<file path="src/rtl/multicycle_control_fsm.sv">
// rtl/multicycle_control_fsm.sv - multicycle RV control unit with memory handshakes, branches and traps
// Sequences FETCH..WB, drives datapath flags (Mealy on ready/alu_zero/decode), sticky trap and retire count.
module multicycle_control_fsm #(
  parameter int INSTR_W     = 32,
  parameter int ALUOP_W     = 4,
  parameter int MEM_TIMEOUT = 15,
  parameter int CNT_W       = 32
) (
  input  logic               clk,
  input  logic               reset,
  input  logic [INSTR_W-1:0] instruction,
  input  logic               alu_zero,
  input  logic               imem_ready,
  input  logic               dmem_ready,
  output logic               PCWrite,
  output logic               PCWriteCond,
  output logic               PCSource,
  output logic               ALUSrcA,
  output logic               LoadAOut,
  output logic               RegWrite,
  output logic               LoadRegA,
  output logic               LoadRegB,
  output logic               MemToReg,
  output logic               DMemOp,
  output logic               LoadMDR,
  output logic               IMemRead,
  output logic               IRWrite,
  output logic [1:0]         ALUSrcB,
  output logic [ALUOP_W-1:0] ALUOp,
  output logic               trap,
  output logic [1:0]         trap_cause,
  output logic [CNT_W-1:0]   retired,
  output logic [3:0]         state_dbg
);

  localparam logic [ALUOP_W-1:0] OP_SUM    = ALUOP_W'(0);
  localparam logic [ALUOP_W-1:0] OP_SUB    = ALUOP_W'(1);
  localparam logic [ALUOP_W-1:0] OP_SHL    = ALUOP_W'(2);
  localparam logic [ALUOP_W-1:0] OP_LESS   = ALUOP_W'(3);
  localparam logic [ALUOP_W-1:0] OP_SRL    = ALUOP_W'(4);
  localparam logic [ALUOP_W-1:0] OP_SRA    = ALUOP_W'(5);
  localparam logic [ALUOP_W-1:0] OP_AND    = ALUOP_W'(6);
  localparam logic [ALUOP_W-1:0] OP_LOAD   = ALUOP_W'(7);

  localparam logic       PCS_ALU_OUT = 1'b0;
  localparam logic       PCS_ALU_REG = 1'b1;
  localparam logic       SRCA_PC     = 1'b0;
  localparam logic       SRCA_REG_A  = 1'b1;
  localparam logic [1:0] SRCB_REG_B  = 2'd0;
  localparam logic [1:0] SRCB_CONST4 = 2'd1;
  localparam logic [1:0] SRCB_IMM    = 2'd2;
  localparam logic [1:0] SRCB_IMM2   = 2'd3;

  localparam logic [6:0] OPC_LOAD   = 7'b0000011;
  localparam logic [6:0] OPC_STORE  = 7'b0100011;
  localparam logic [6:0] OPC_R      = 7'b0110011;
  localparam logic [6:0] OPC_I      = 7'b0010011;
  localparam logic [6:0] OPC_LUI    = 7'b0110111;
  localparam logic [6:0] OPC_BRANCH = 7'b1100011;

  localparam logic [1:0] CAUSE_ILLEGAL = 2'd1;
  localparam logic [1:0] CAUSE_TIMEOUT = 2'd2;
  localparam logic [7:0] WAIT_LAST     = 8'(MEM_TIMEOUT - 1);

  typedef enum logic [3:0] {
    S_START = 4'd0, S_FETCH = 4'd1, S_DECODE = 4'd2, S_MEM_ADDR = 4'd3,
    S_EXEC_R = 4'd4, S_EXEC_I = 4'd5, S_EXEC_U = 4'd6, S_BRANCH = 4'd7,
    S_MEM_LD = 4'd8, S_MEM_SD = 4'd9, S_LD_WB = 4'd10, S_ALU_WB = 4'd11,
    S_TRAP = 4'd15
  } state_t;

  state_t           r_state;
  state_t           w_next;
  logic [7:0]       r_wait;
  logic             r_trap;
  logic [1:0]       r_cause;
  logic [CNT_W-1:0] r_retired;
  logic [1:0]       w_cause;
  logic             w_retire;
  logic             w_wait_last;
  logic [6:0]       w_opcode;
  logic [2:0]       w_funct3;
  logic [6:0]       w_funct7;
  logic             w_unused;

  assign w_opcode    = instruction[6:0];
  assign w_funct3    = instruction[14:12];
  assign w_funct7    = instruction[31:25];
  assign w_unused    = ^{instruction[24:15], instruction[11:7]};
  assign w_wait_last = (r_wait == WAIT_LAST);

  assign trap       = r_trap;
  assign trap_cause = r_cause;
  assign retired    = r_retired;
  assign state_dbg  = r_state;

  always_comb begin
    PCWrite = 1'b0; PCWriteCond = 1'b0; PCSource = PCS_ALU_OUT; ALUSrcA = SRCA_PC;
    LoadAOut = 1'b0; RegWrite = 1'b0; LoadRegA = 1'b0; LoadRegB = 1'b0;
    MemToReg = 1'b0; DMemOp = 1'b0; LoadMDR = 1'b0; IMemRead = 1'b0; IRWrite = 1'b0;
    ALUSrcB = SRCB_REG_B; ALUOp = OP_SUM;
    w_next = r_state; w_cause = 2'd0; w_retire = 1'b0;
    case (r_state)
      S_START: w_next = S_FETCH;
      S_FETCH: begin
        IMemRead = 1'b1;
        if (imem_ready) begin
          IRWrite = 1'b1; PCWrite = 1'b1; PCSource = PCS_ALU_OUT;
          ALUSrcA = SRCA_PC; ALUSrcB = SRCB_CONST4; w_next = S_DECODE;
        end else if (w_wait_last) begin
          w_next = S_TRAP; w_cause = CAUSE_TIMEOUT;
        end
      end
      S_DECODE: begin
        LoadRegA = 1'b1; LoadRegB = 1'b1; LoadAOut = 1'b1;
        ALUSrcA = SRCA_PC; ALUSrcB = SRCB_IMM2;
        case (w_opcode)
          OPC_LOAD, OPC_STORE: w_next = S_MEM_ADDR;
          OPC_R:               w_next = S_EXEC_R;
          OPC_I:               w_next = S_EXEC_I;
          OPC_LUI:             w_next = S_EXEC_U;
          OPC_BRANCH:          w_next = S_BRANCH;
          default: begin w_next = S_TRAP; w_cause = CAUSE_ILLEGAL; end
        endcase
      end
      S_MEM_ADDR: begin
        LoadAOut = 1'b1; ALUSrcA = SRCA_REG_A; ALUSrcB = SRCB_IMM;
        w_next = (w_opcode == OPC_STORE) ? S_MEM_SD : S_MEM_LD;
      end
      S_EXEC_R: begin
        ALUSrcA = SRCA_REG_A; ALUSrcB = SRCB_REG_B; LoadAOut = 1'b1; w_next = S_ALU_WB;
        case (w_funct3)
          3'b000:  ALUOp = w_funct7[5] ? OP_SUB : OP_SUM;
          3'b001:  ALUOp = OP_SHL;
          3'b111:  ALUOp = OP_AND;
          default: begin LoadAOut = 1'b0; w_next = S_TRAP; w_cause = CAUSE_ILLEGAL; end
        endcase
      end
      S_EXEC_I: begin
        ALUSrcA = SRCA_REG_A; ALUSrcB = SRCB_IMM; LoadAOut = 1'b1; w_next = S_ALU_WB;
        case (w_funct3)
          3'b000:  ALUOp = OP_SUM;
          3'b001:  ALUOp = OP_SHL;
          3'b010:  ALUOp = OP_LESS;
          3'b101:  ALUOp = (w_funct7 == 7'b0100000) ? OP_SRA : OP_SRL;
          default: begin LoadAOut = 1'b0; w_next = S_TRAP; w_cause = CAUSE_ILLEGAL; end
        endcase
      end
      S_EXEC_U: begin
        ALUOp = OP_LOAD; ALUSrcB = SRCB_IMM; LoadAOut = 1'b1; w_next = S_ALU_WB;
      end
      S_BRANCH: begin
        ALUSrcA = SRCA_REG_A; ALUSrcB = SRCB_REG_B; ALUOp = OP_SUB; PCSource = PCS_ALU_REG;
        case (w_funct3)
          3'b000:  begin PCWriteCond = alu_zero;  w_next = S_FETCH; w_retire = 1'b1; end
          3'b001:  begin PCWriteCond = !alu_zero; w_next = S_FETCH; w_retire = 1'b1; end
          default: begin w_next = S_TRAP; w_cause = CAUSE_ILLEGAL; end
        endcase
      end
      S_MEM_LD: begin
        LoadMDR = 1'b1; DMemOp = 1'b0;
        if (dmem_ready) w_next = S_LD_WB;
        else if (w_wait_last) begin w_next = S_TRAP; w_cause = CAUSE_TIMEOUT; end
      end
      S_MEM_SD: begin
        DMemOp = 1'b1;
        if (dmem_ready) begin w_next = S_FETCH; w_retire = 1'b1; end
        else if (w_wait_last) begin w_next = S_TRAP; w_cause = CAUSE_TIMEOUT; end
      end
      S_LD_WB:  begin RegWrite = 1'b1; MemToReg = 1'b1; w_next = S_FETCH; w_retire = 1'b1; end
      S_ALU_WB: begin RegWrite = 1'b1; MemToReg = 1'b0; w_next = S_FETCH; w_retire = 1'b1; end
      S_TRAP:   w_next = S_TRAP;
      default:  w_next = S_START;
    endcase
    // reset must not let a half-finished instruction commit on its cycle
    if (reset) begin
      PCWrite = 1'b0; PCWriteCond = 1'b0; PCSource = PCS_ALU_OUT; ALUSrcA = SRCA_PC;
      LoadAOut = 1'b0; RegWrite = 1'b0; LoadRegA = 1'b0; LoadRegB = 1'b0;
      MemToReg = 1'b0; DMemOp = 1'b0; LoadMDR = 1'b0; IMemRead = 1'b0; IRWrite = 1'b0;
      ALUSrcB = SRCB_REG_B; ALUOp = OP_SUM;
    end
  end

  always_ff @(posedge clk) begin
    if (reset) begin
      r_state   <= S_START;
      r_wait    <= 8'd0;
      r_trap    <= 1'b0;
      r_cause   <= 2'd0;
      r_retired <= '0;
    end else begin
      r_state <= w_next;
      if (w_next != r_state)
        r_wait <= 8'd0;
      else if (r_state inside {S_FETCH, S_MEM_LD, S_MEM_SD})
        r_wait <= r_wait + 8'd1;
      if (w_next == S_TRAP && r_state != S_TRAP) begin
        r_trap  <= 1'b1;
        r_cause <= w_cause;
      end
      if (w_retire)
        r_retired <= r_retired + CNT_W'(1);
    end
  end

endmodule

</file>
<file path="config.mk">
export PLATFORM = asap7
export DESIGN_NAME = multicycle_control_fsm
export DESIGN_NICKNAME = d
export VERILOG_FILES = /design/src/rtl/multicycle_control_fsm.sv
export SDC_FILE = /design/constraint.sdc
export NUM_CORES = 1
export LEC_CHECK = 0
export BUFFER_PORTS_ARGS = -buffer_cell BUFx2_ASAP7_75t_R
export CAP_MARGIN = 20
export CORE_ASPECT_RATIO = 0.5
export CORE_MARGIN = 1.5
export CORE_UTILIZATION = 59
export CORNER = BC
export DETAILED_ROUTE_END_ITERATION = 7
export PLACE_DENSITY = 0.88
export RECOVER_POWER = 50
export SKIP_CTS_REPAIR_TIMING = 1
export SLEW_MARGIN = 10
export SYNTH_ARGS = -nofsm -noshare
export SYNTH_HDL_FRONTEND = slang
export SYNTH_SLANG_ARGS = --single-unit
</file>
<file path="constraint.sdc">
# times in ps, capacitances in fF
create_clock -name clk -period 350 [get_ports clk]
set_input_delay 70 -clock clk [delete_from_list [all_inputs] [get_ports clk]]
set_output_delay 70 -clock clk [all_outputs]
set_load 5 [all_outputs]
</file>
==> results of run 1 <==
==> power breakdown <==
part | leakage (nW) | switching (W) | internal [W]
sequential | 7.74 | 0.0000292 | 0.000224
combinational | 26.8 | 0.000235 | 0.000153
clock | 0.614 | 0.0000724 | 0.0000457
==> area by class of cell <==
type | count | area share
repair buffers | 85 | 0.113
clock buffers | 6 | 0.0113
inverters | 56 | 0.0450
tie cells | 1 | 0.000790
well taps | 46 | 0.0242
multi-input cells | 286 | 0.554
flip-flops and latches | 47 | 0.248
clock inverters | 2 | 0.00342
==> routing by layer <==
layer	vias up	routed length (µm)
M1	1607	-
M2	2095	361
M3	281	488
M4	56	112
M5	0	40
M6	0	0
M7	-	0
==> state kept, by name (all words and copies together) (netlist names) <==
register,count
trap,1
state_dbg,4
r_wait,8
retired,32
trap_cause,2
==> how the worst max path moves through the flow <==
stage / cells past startpoint / slack, ps / end / startpoint
detailed placement: 8 / 64 / ALUOp[0] / instruction[27]
global placement: 8 / 65 / ALUOp[0] / instruction[27]
floorplan: 6 / 88 / ALUOp[0] / instruction[27]
global route: 5 / 14 / ALUSrcB[0] / state_dbg[1]$_SDFF_PP0_
CTS: 6 / 23 / ALUOp[0] / state_dbg[1]$_SDFF_PP0_
finish: 6 / 20 / ALUOp[0] / state_dbg[1]$_SDFF_PP0_
==> logic make-up after synthesis <==
kind of cell | count (synthesis) | share of synthesized area
compound gates | 100 | 0.257
xor+xnor | 9 | 0.0294
fa+ha+maj | 1 | 0.00268
buf+inv | 77 | 0.0942
flops | 47 | 0.279
other cells | 1 | 0.000892
simple gates | 176 | 0.337
==> per-stage QoR <==
| step | util | hold slack (ps) | total power [W] | std cells | instance area (µm²) |
|---|---|---|---|---|---|
| 2_1_floorplan | - | 35.1 | 0.000616 | 411 | 49.0 |
| 3_3_place_gp | 0.684 | 36.2 | 0.000648 | 521 | 54.6 |
| 3_5_place_dp | 0.684 | 36.4 | 0.000650 | 521 | 54.6 |
| 4_1_cts | 0.695 | 36.4 | 0.000761 | 529 | 55.4 |
| 5_1_grt | 0.693 | 37.4 | 0.000781 | 529 | 55.3 |
| 6_report | 0.693 | 36.6 | 0.000759 | 529 | 55.3 |
==> cells in the mapped netlist, drive strengths merged (16+ instances only) <==
master	count	area (µm²)
NOR2	18	1.57
INV	56	2.55
OR3	26	2.27
NAND2	17	1.49
AO21	16	1.40
OR4	16	1.63
BUF	21	2.07
AND3	40	3.50
OA21	32	3.27
DFFHQN	47	13.7
AOI21	17	1.98
==> out/metrics.yaml, run 1 <==
clocking:
  clk_pin_slew_worst_paths_ps: 21
  clkSinkCount: 47
  ctsHtreeMaxLevel: 2
  insertion_delay_ps: 45
  clock-root-buffer: "BUFx4"
  cts_made_buffers: 5
  cts.path.max_buffers: 2
  cts_tree: "built"
synth:
  async_flop_share: 0
  synth_warnings: 1
  syn_area_um2: 49.0
  ys_seq_elements: 47
  synthesis.nets: 448
  syn_inst: 411
  yosysSeqAreaShare: 0.279
  synth_cell_types: 38
  yosys_most_used_dff: "DFFHQNx1"
  synth.avg_cell_area_um2: 0.119
setup_path:
  worst_ep_arrival_time_ps: 260
  path_max_fanout: 17
  reg2reg_from: "state_dbg[3]$_SDFF_PP0_"
  worst_ep_required_time_ps: 280
  critical_path_class: "register to output pin"
  reg2reg_slack_ps: 61
  path_delay_family: "flip-flops"
  r2r_end: "retired[21]$_SDFFE_PP0P_"
  critPathCaptureType: "output pin"
  slowest_stage: "DFFHQNx1"
  r2r.worst_path.cells: 8
  critical_path_buf_inv_count: 2
  startpoint_type: "register"
  path_cells: "INVx2 -> OR3x1 -> OR4x1 -> AND3x1 -> NOR2x1 -> BUFx2"
  cpPeakStageDelay_ps: 81
run:
  cap_violations: 0
placed_design:
  dp_hpwl_um: 789
  pre_cts_ws_ps: 64.4
  port_buffers: 78
  place.gp.congestion: 0.546
floorplanning:
  core_um2: 79.8
  ios: 95
  start_util: 0.615
  die_x_um: 15.9
  dieArea_um2: 150
  num_rows: 23
  die_y_um: 9.45
cells_and_area:
  nFillCells: 439
  area_growth_pct: 12.8
  nets: 519
  final_common_cell: "BUFx2"
  mostFrequentLayoutCells: "80 x BUFx2, 54 x INVx1, 47 x DFFHQNx1, 40 x AND3x1, 32 x OA21x2"
  drive_gt1_frac: 0.375
  diodes: 0
  seqCellArea_um2: 13.7
  multi_input_area_um2: 30.7
timing:
  grt_setup_unrepaired: "false"
  maxSlewViolCount: 0
  setup_violations: 0
  tightest_slew_ps: 107
  setup_tns_ps: 0
  skew_ps: 3.85
  period_share: 0.943
  layout_min_cycle_time_ps: 330
  slew_headroom: 0.666
  fmax_mhz: 3030
  fin_ws_ps: 20.1
  finalHoldViolCount: 0
routing:
  via_per_inst: 7.64
  drc: 0
  first_pass_iters: 4
  ant_nets: 0
  drt_iter0_markers: 87
  avgRoutedWirePerCell_um: 1.90
  drt_wl_total_um: 1000
  vias: 4039
min_path:
  min-delay-start: "trap_cause[1]$_SDFFE_PP0P_"
  hold_depth: 1
  min_to: "trap_cause[1]$_SDFFE_PP0P_"
  holdCritPathClass: "register to register"
status:
  outcome: "complete, no violations"
global_route:
  grt_pass1_wl_um: 1650
  gr-usage-m3: 0.167
  grt_pass1_vias: 3736
  overflow: 0
  grtUsageTotal: 0.0811
  grt_util_m2: 0.177
  grt_use_m4: 0.0257
  busiest_layer: "M2"
  grt_max_degree: 33
power:
  max-vdd-ir-drop_v: 0.00578
  leakage_nw: 35.1
  power_density_nw_per_um2: 13700
Power figures use the tool's default switching activity.
==> run 2: changes to the inputs <==
--- a/config.mk
+++ b/config.mk
@@ -5,13 +5,13 @@
 export SDC_FILE = /design/constraint.sdc
 export NUM_CORES = 1
 export LEC_CHECK = 0
-export BUFFER_PORTS_ARGS = -buffer_cell BUFx2_ASAP7_75t_R
 export CAP_MARGIN = 20
 export CORE_ASPECT_RATIO = 0.5
 export CORE_MARGIN = 1.5
-export CORE_UTILIZATION = 59
+export CORE_UTILIZATION = 69
 export CORNER = BC
 export DETAILED_ROUTE_END_ITERATION = 7
+export DONT_BUFFER_PORTS = 1
 export PLACE_DENSITY = 0.88
 export RECOVER_POWER = 50
 export SKIP_CTS_REPAIR_TIMING = 1
@@ -19,3 +19,4 @@
 export SYNTH_ARGS = -nofsm -noshare
 export SYNTH_HDL_FRONTEND = slang
 export SYNTH_SLANG_ARGS = --single-unit
+export TNS_END_PERCENT = 10
==> run 2 against run 1 <==
Compared with the run above:
- first-iteration DRC count fell by 24%
- total power fell by 3.9%
- maximum frequency fell by 2.0%
- largest cell class unchanged
- largest power group unchanged
- sequential share of layout area rose by 2.9 points
- design area fell by 10%
==> out/metrics.yaml, run 2 (same netlist as run 1, synthesis figures left out) <==
status:
  outcome: "complete, no violations"
floorplanning:
  ios: 95
  die_x_um: 14.9
  dieArea_um2: 134
  start_util: 0.728
  die_y_um: 8.96
  num_rows: 21
  core_um2: 67.4
setup_path:
  startpoint_type: "register"
  reg2reg_slack_ps: 50
  cp_num_cells: 4
  reg2reg_from: "state_dbg[3]$_SDFF_PP0_"
  r2r_end: "retired[22]$_SDFFE_PP0P_"
  r2r.worst_path.cells: 7
  slowest_stage: "DFFHQNx1"
  path_common_cell: "AND2x2"
  path_delay_family: "simple AND/OR/NAND/NOR gates"
  worst_ep_required_time_ps: 280
  worst_ep_arrival_time_ps: 267
  critical_path_buf_inv_count: 0
  path_max_fanout: 16
  crit_end: "ALUSrcB[0]"
  critPathCaptureType: "output pin"
  critical_path_class: "register to output pin"
  path_cells: "AND2x2 -> AND3x1 -> AND2x2 -> AO21x1"
  startpoint: "state_dbg[0]$_SDFF_PP0_"
  cpPeakStageDelay_ps: 84
placed_design:
  placed_area_um2: 48.8
  numPlacedInstances: 439
  dp_hpwl_um: 785
  pre_cts_ws_ps: 48.9
  port_buffers: 0
  place.gp.congestion: 0.561
power:
  leakage_nw: 30.6
  power_density_nw_per_um2: 14700
  max-vdd-ir-drop_v: 0.00586
routing:
  ant_nets: 0
  avgRoutedWirePerCell_um: 2.24
  drt_wl_total_um: 1000
  vias: 3865
  drt_iter0_markers: 66
  via_per_inst: 8.67
  first_pass_iters: 4
  drc: 0
clocking:
  cts.path.max_buffers: 2
  cts_made_buffers: 5
  clk_pin_slew_worst_paths_ps: 21
  insertion_delay_ps: 44
  clock-root-buffer: "BUFx4"
  ctsHtreeMaxLevel: 2
  clkSinkCount: 47
  cts_tree: "built"
timing:
  skew_ps: 2.78
  setup_tns_ps: 0
  grt_setup_unrepaired: "false"
  period_share: 0.962
  maxSlewViolCount: 0
  finalHoldViolCount: 0
  layout_min_cycle_time_ps: 337
  tightest_slew_ps: 108
  hold-worst-slack_ps: 20.1
  fin_ws_ps: 13.4
  fmax_mhz: 2970
  slew_headroom: 0.664
  setup_violations: 0
cells_and_area:
  mostFrequentLayoutCells: "54 x INVx1, 47 x DFFHQNx1, 40 x AND3x1, 32 x OA21x2, 26 x OR3x1"
  final_common_cell: "INVx1"
  nets: 441
  largest_reg_flops: 32
  nFillCells: 341
  fin_area_um2: 49.6
  final_cells: 446
  diodes: 0
  area_growth_pct: 1.10
  drive_gt1_frac: 0.252
global_route:
  grt_max_degree: 32
  grtUsageTotal: 0.0900
  grt_pass1_wl_um: 1620
  overflow: 0
  grt_pass1_vias: 3489
min_path:
  holdCritPathClass: "input port to register"
  hold_depth: 1
run:
  cap_violations: 0
==> run 2: how the worst min path moves through the flow <==
stage	startpoint	slack, ps	to
2_1_floorplan	trap_cause[1]$_SDFFE_PP0P_	35	trap_cause[1]$_SDFFE_PP0P_
3_3_place_gp	trap$_SDFFE_PP0P_	37	trap$_SDFFE_PP0P_
3_5_place_dp	trap$_SDFFE_PP0P_	37	trap$_SDFFE_PP0P_
4_1_cts	reset	19	retired[13]$_SDFFE_PP0P_
5_1_grt	reset	17	retired[13]$_SDFFE_PP0P_
6_report	reset	20	retired[13]$_SDFFE_PP0P_
==> run 2: per-layer routing <==
| layer | track usage | routed length, µm | vias up |
|---|---|---|---|
| M2 | 0.178 | 323 | 2038 |
| M3 | 0.194 | 496 | 308 |
| M4 | 0.0402 | 127 | 69 |
| M1 | - | - | 1450 |
| M5 | 0.0241 | 54 | 0 |
| M6 | 0 | 0 | 0 |
| M7 | 0 | 0 | - |
==> run 2: cell type report <==
type,instances,area (µm²),area share
sequential,47,13.7,0.276
clock buffer,6,0.744,0.0150
multi-input combinational,286,30.7,0.619
inverter,56,2.49,0.0503
clock inverter,1,0.102,0.00206
tie,1,0.0437,0.000882
tap,42,1.22,0.0247
timing repair buffer,7,0.598,0.0121
==> run 2: metrics by stage <==
stage          power, W  utilization
2_1_floorplan  0.000616            -
5_1_grt        0.000748        0.736
3_3_place_gp   0.000607        0.725
4_1_cts        0.000729        0.737
6_report       0.000730        0.736
3_5_place_dp   0.000611        0.725
==> run 2: where the power goes <==
group | switching, W | internal [W] | leakage (nW)
clock network | 0.0000687 | 0.0000561 | 0.690
logic | 0.000222 | 0.000128 | 22.2
registers | 0.0000311 | 0.000224 | 7.74
==> run 2: worst reg2reg max path: stages (launching register included) <==
cell	delay (ps)
DFFHQNx1	66
INVx1	58
OR4x1	42
AO21x1	18
BUFx2	27
AO21x1	34
OR4x1	30
OA211x2	26
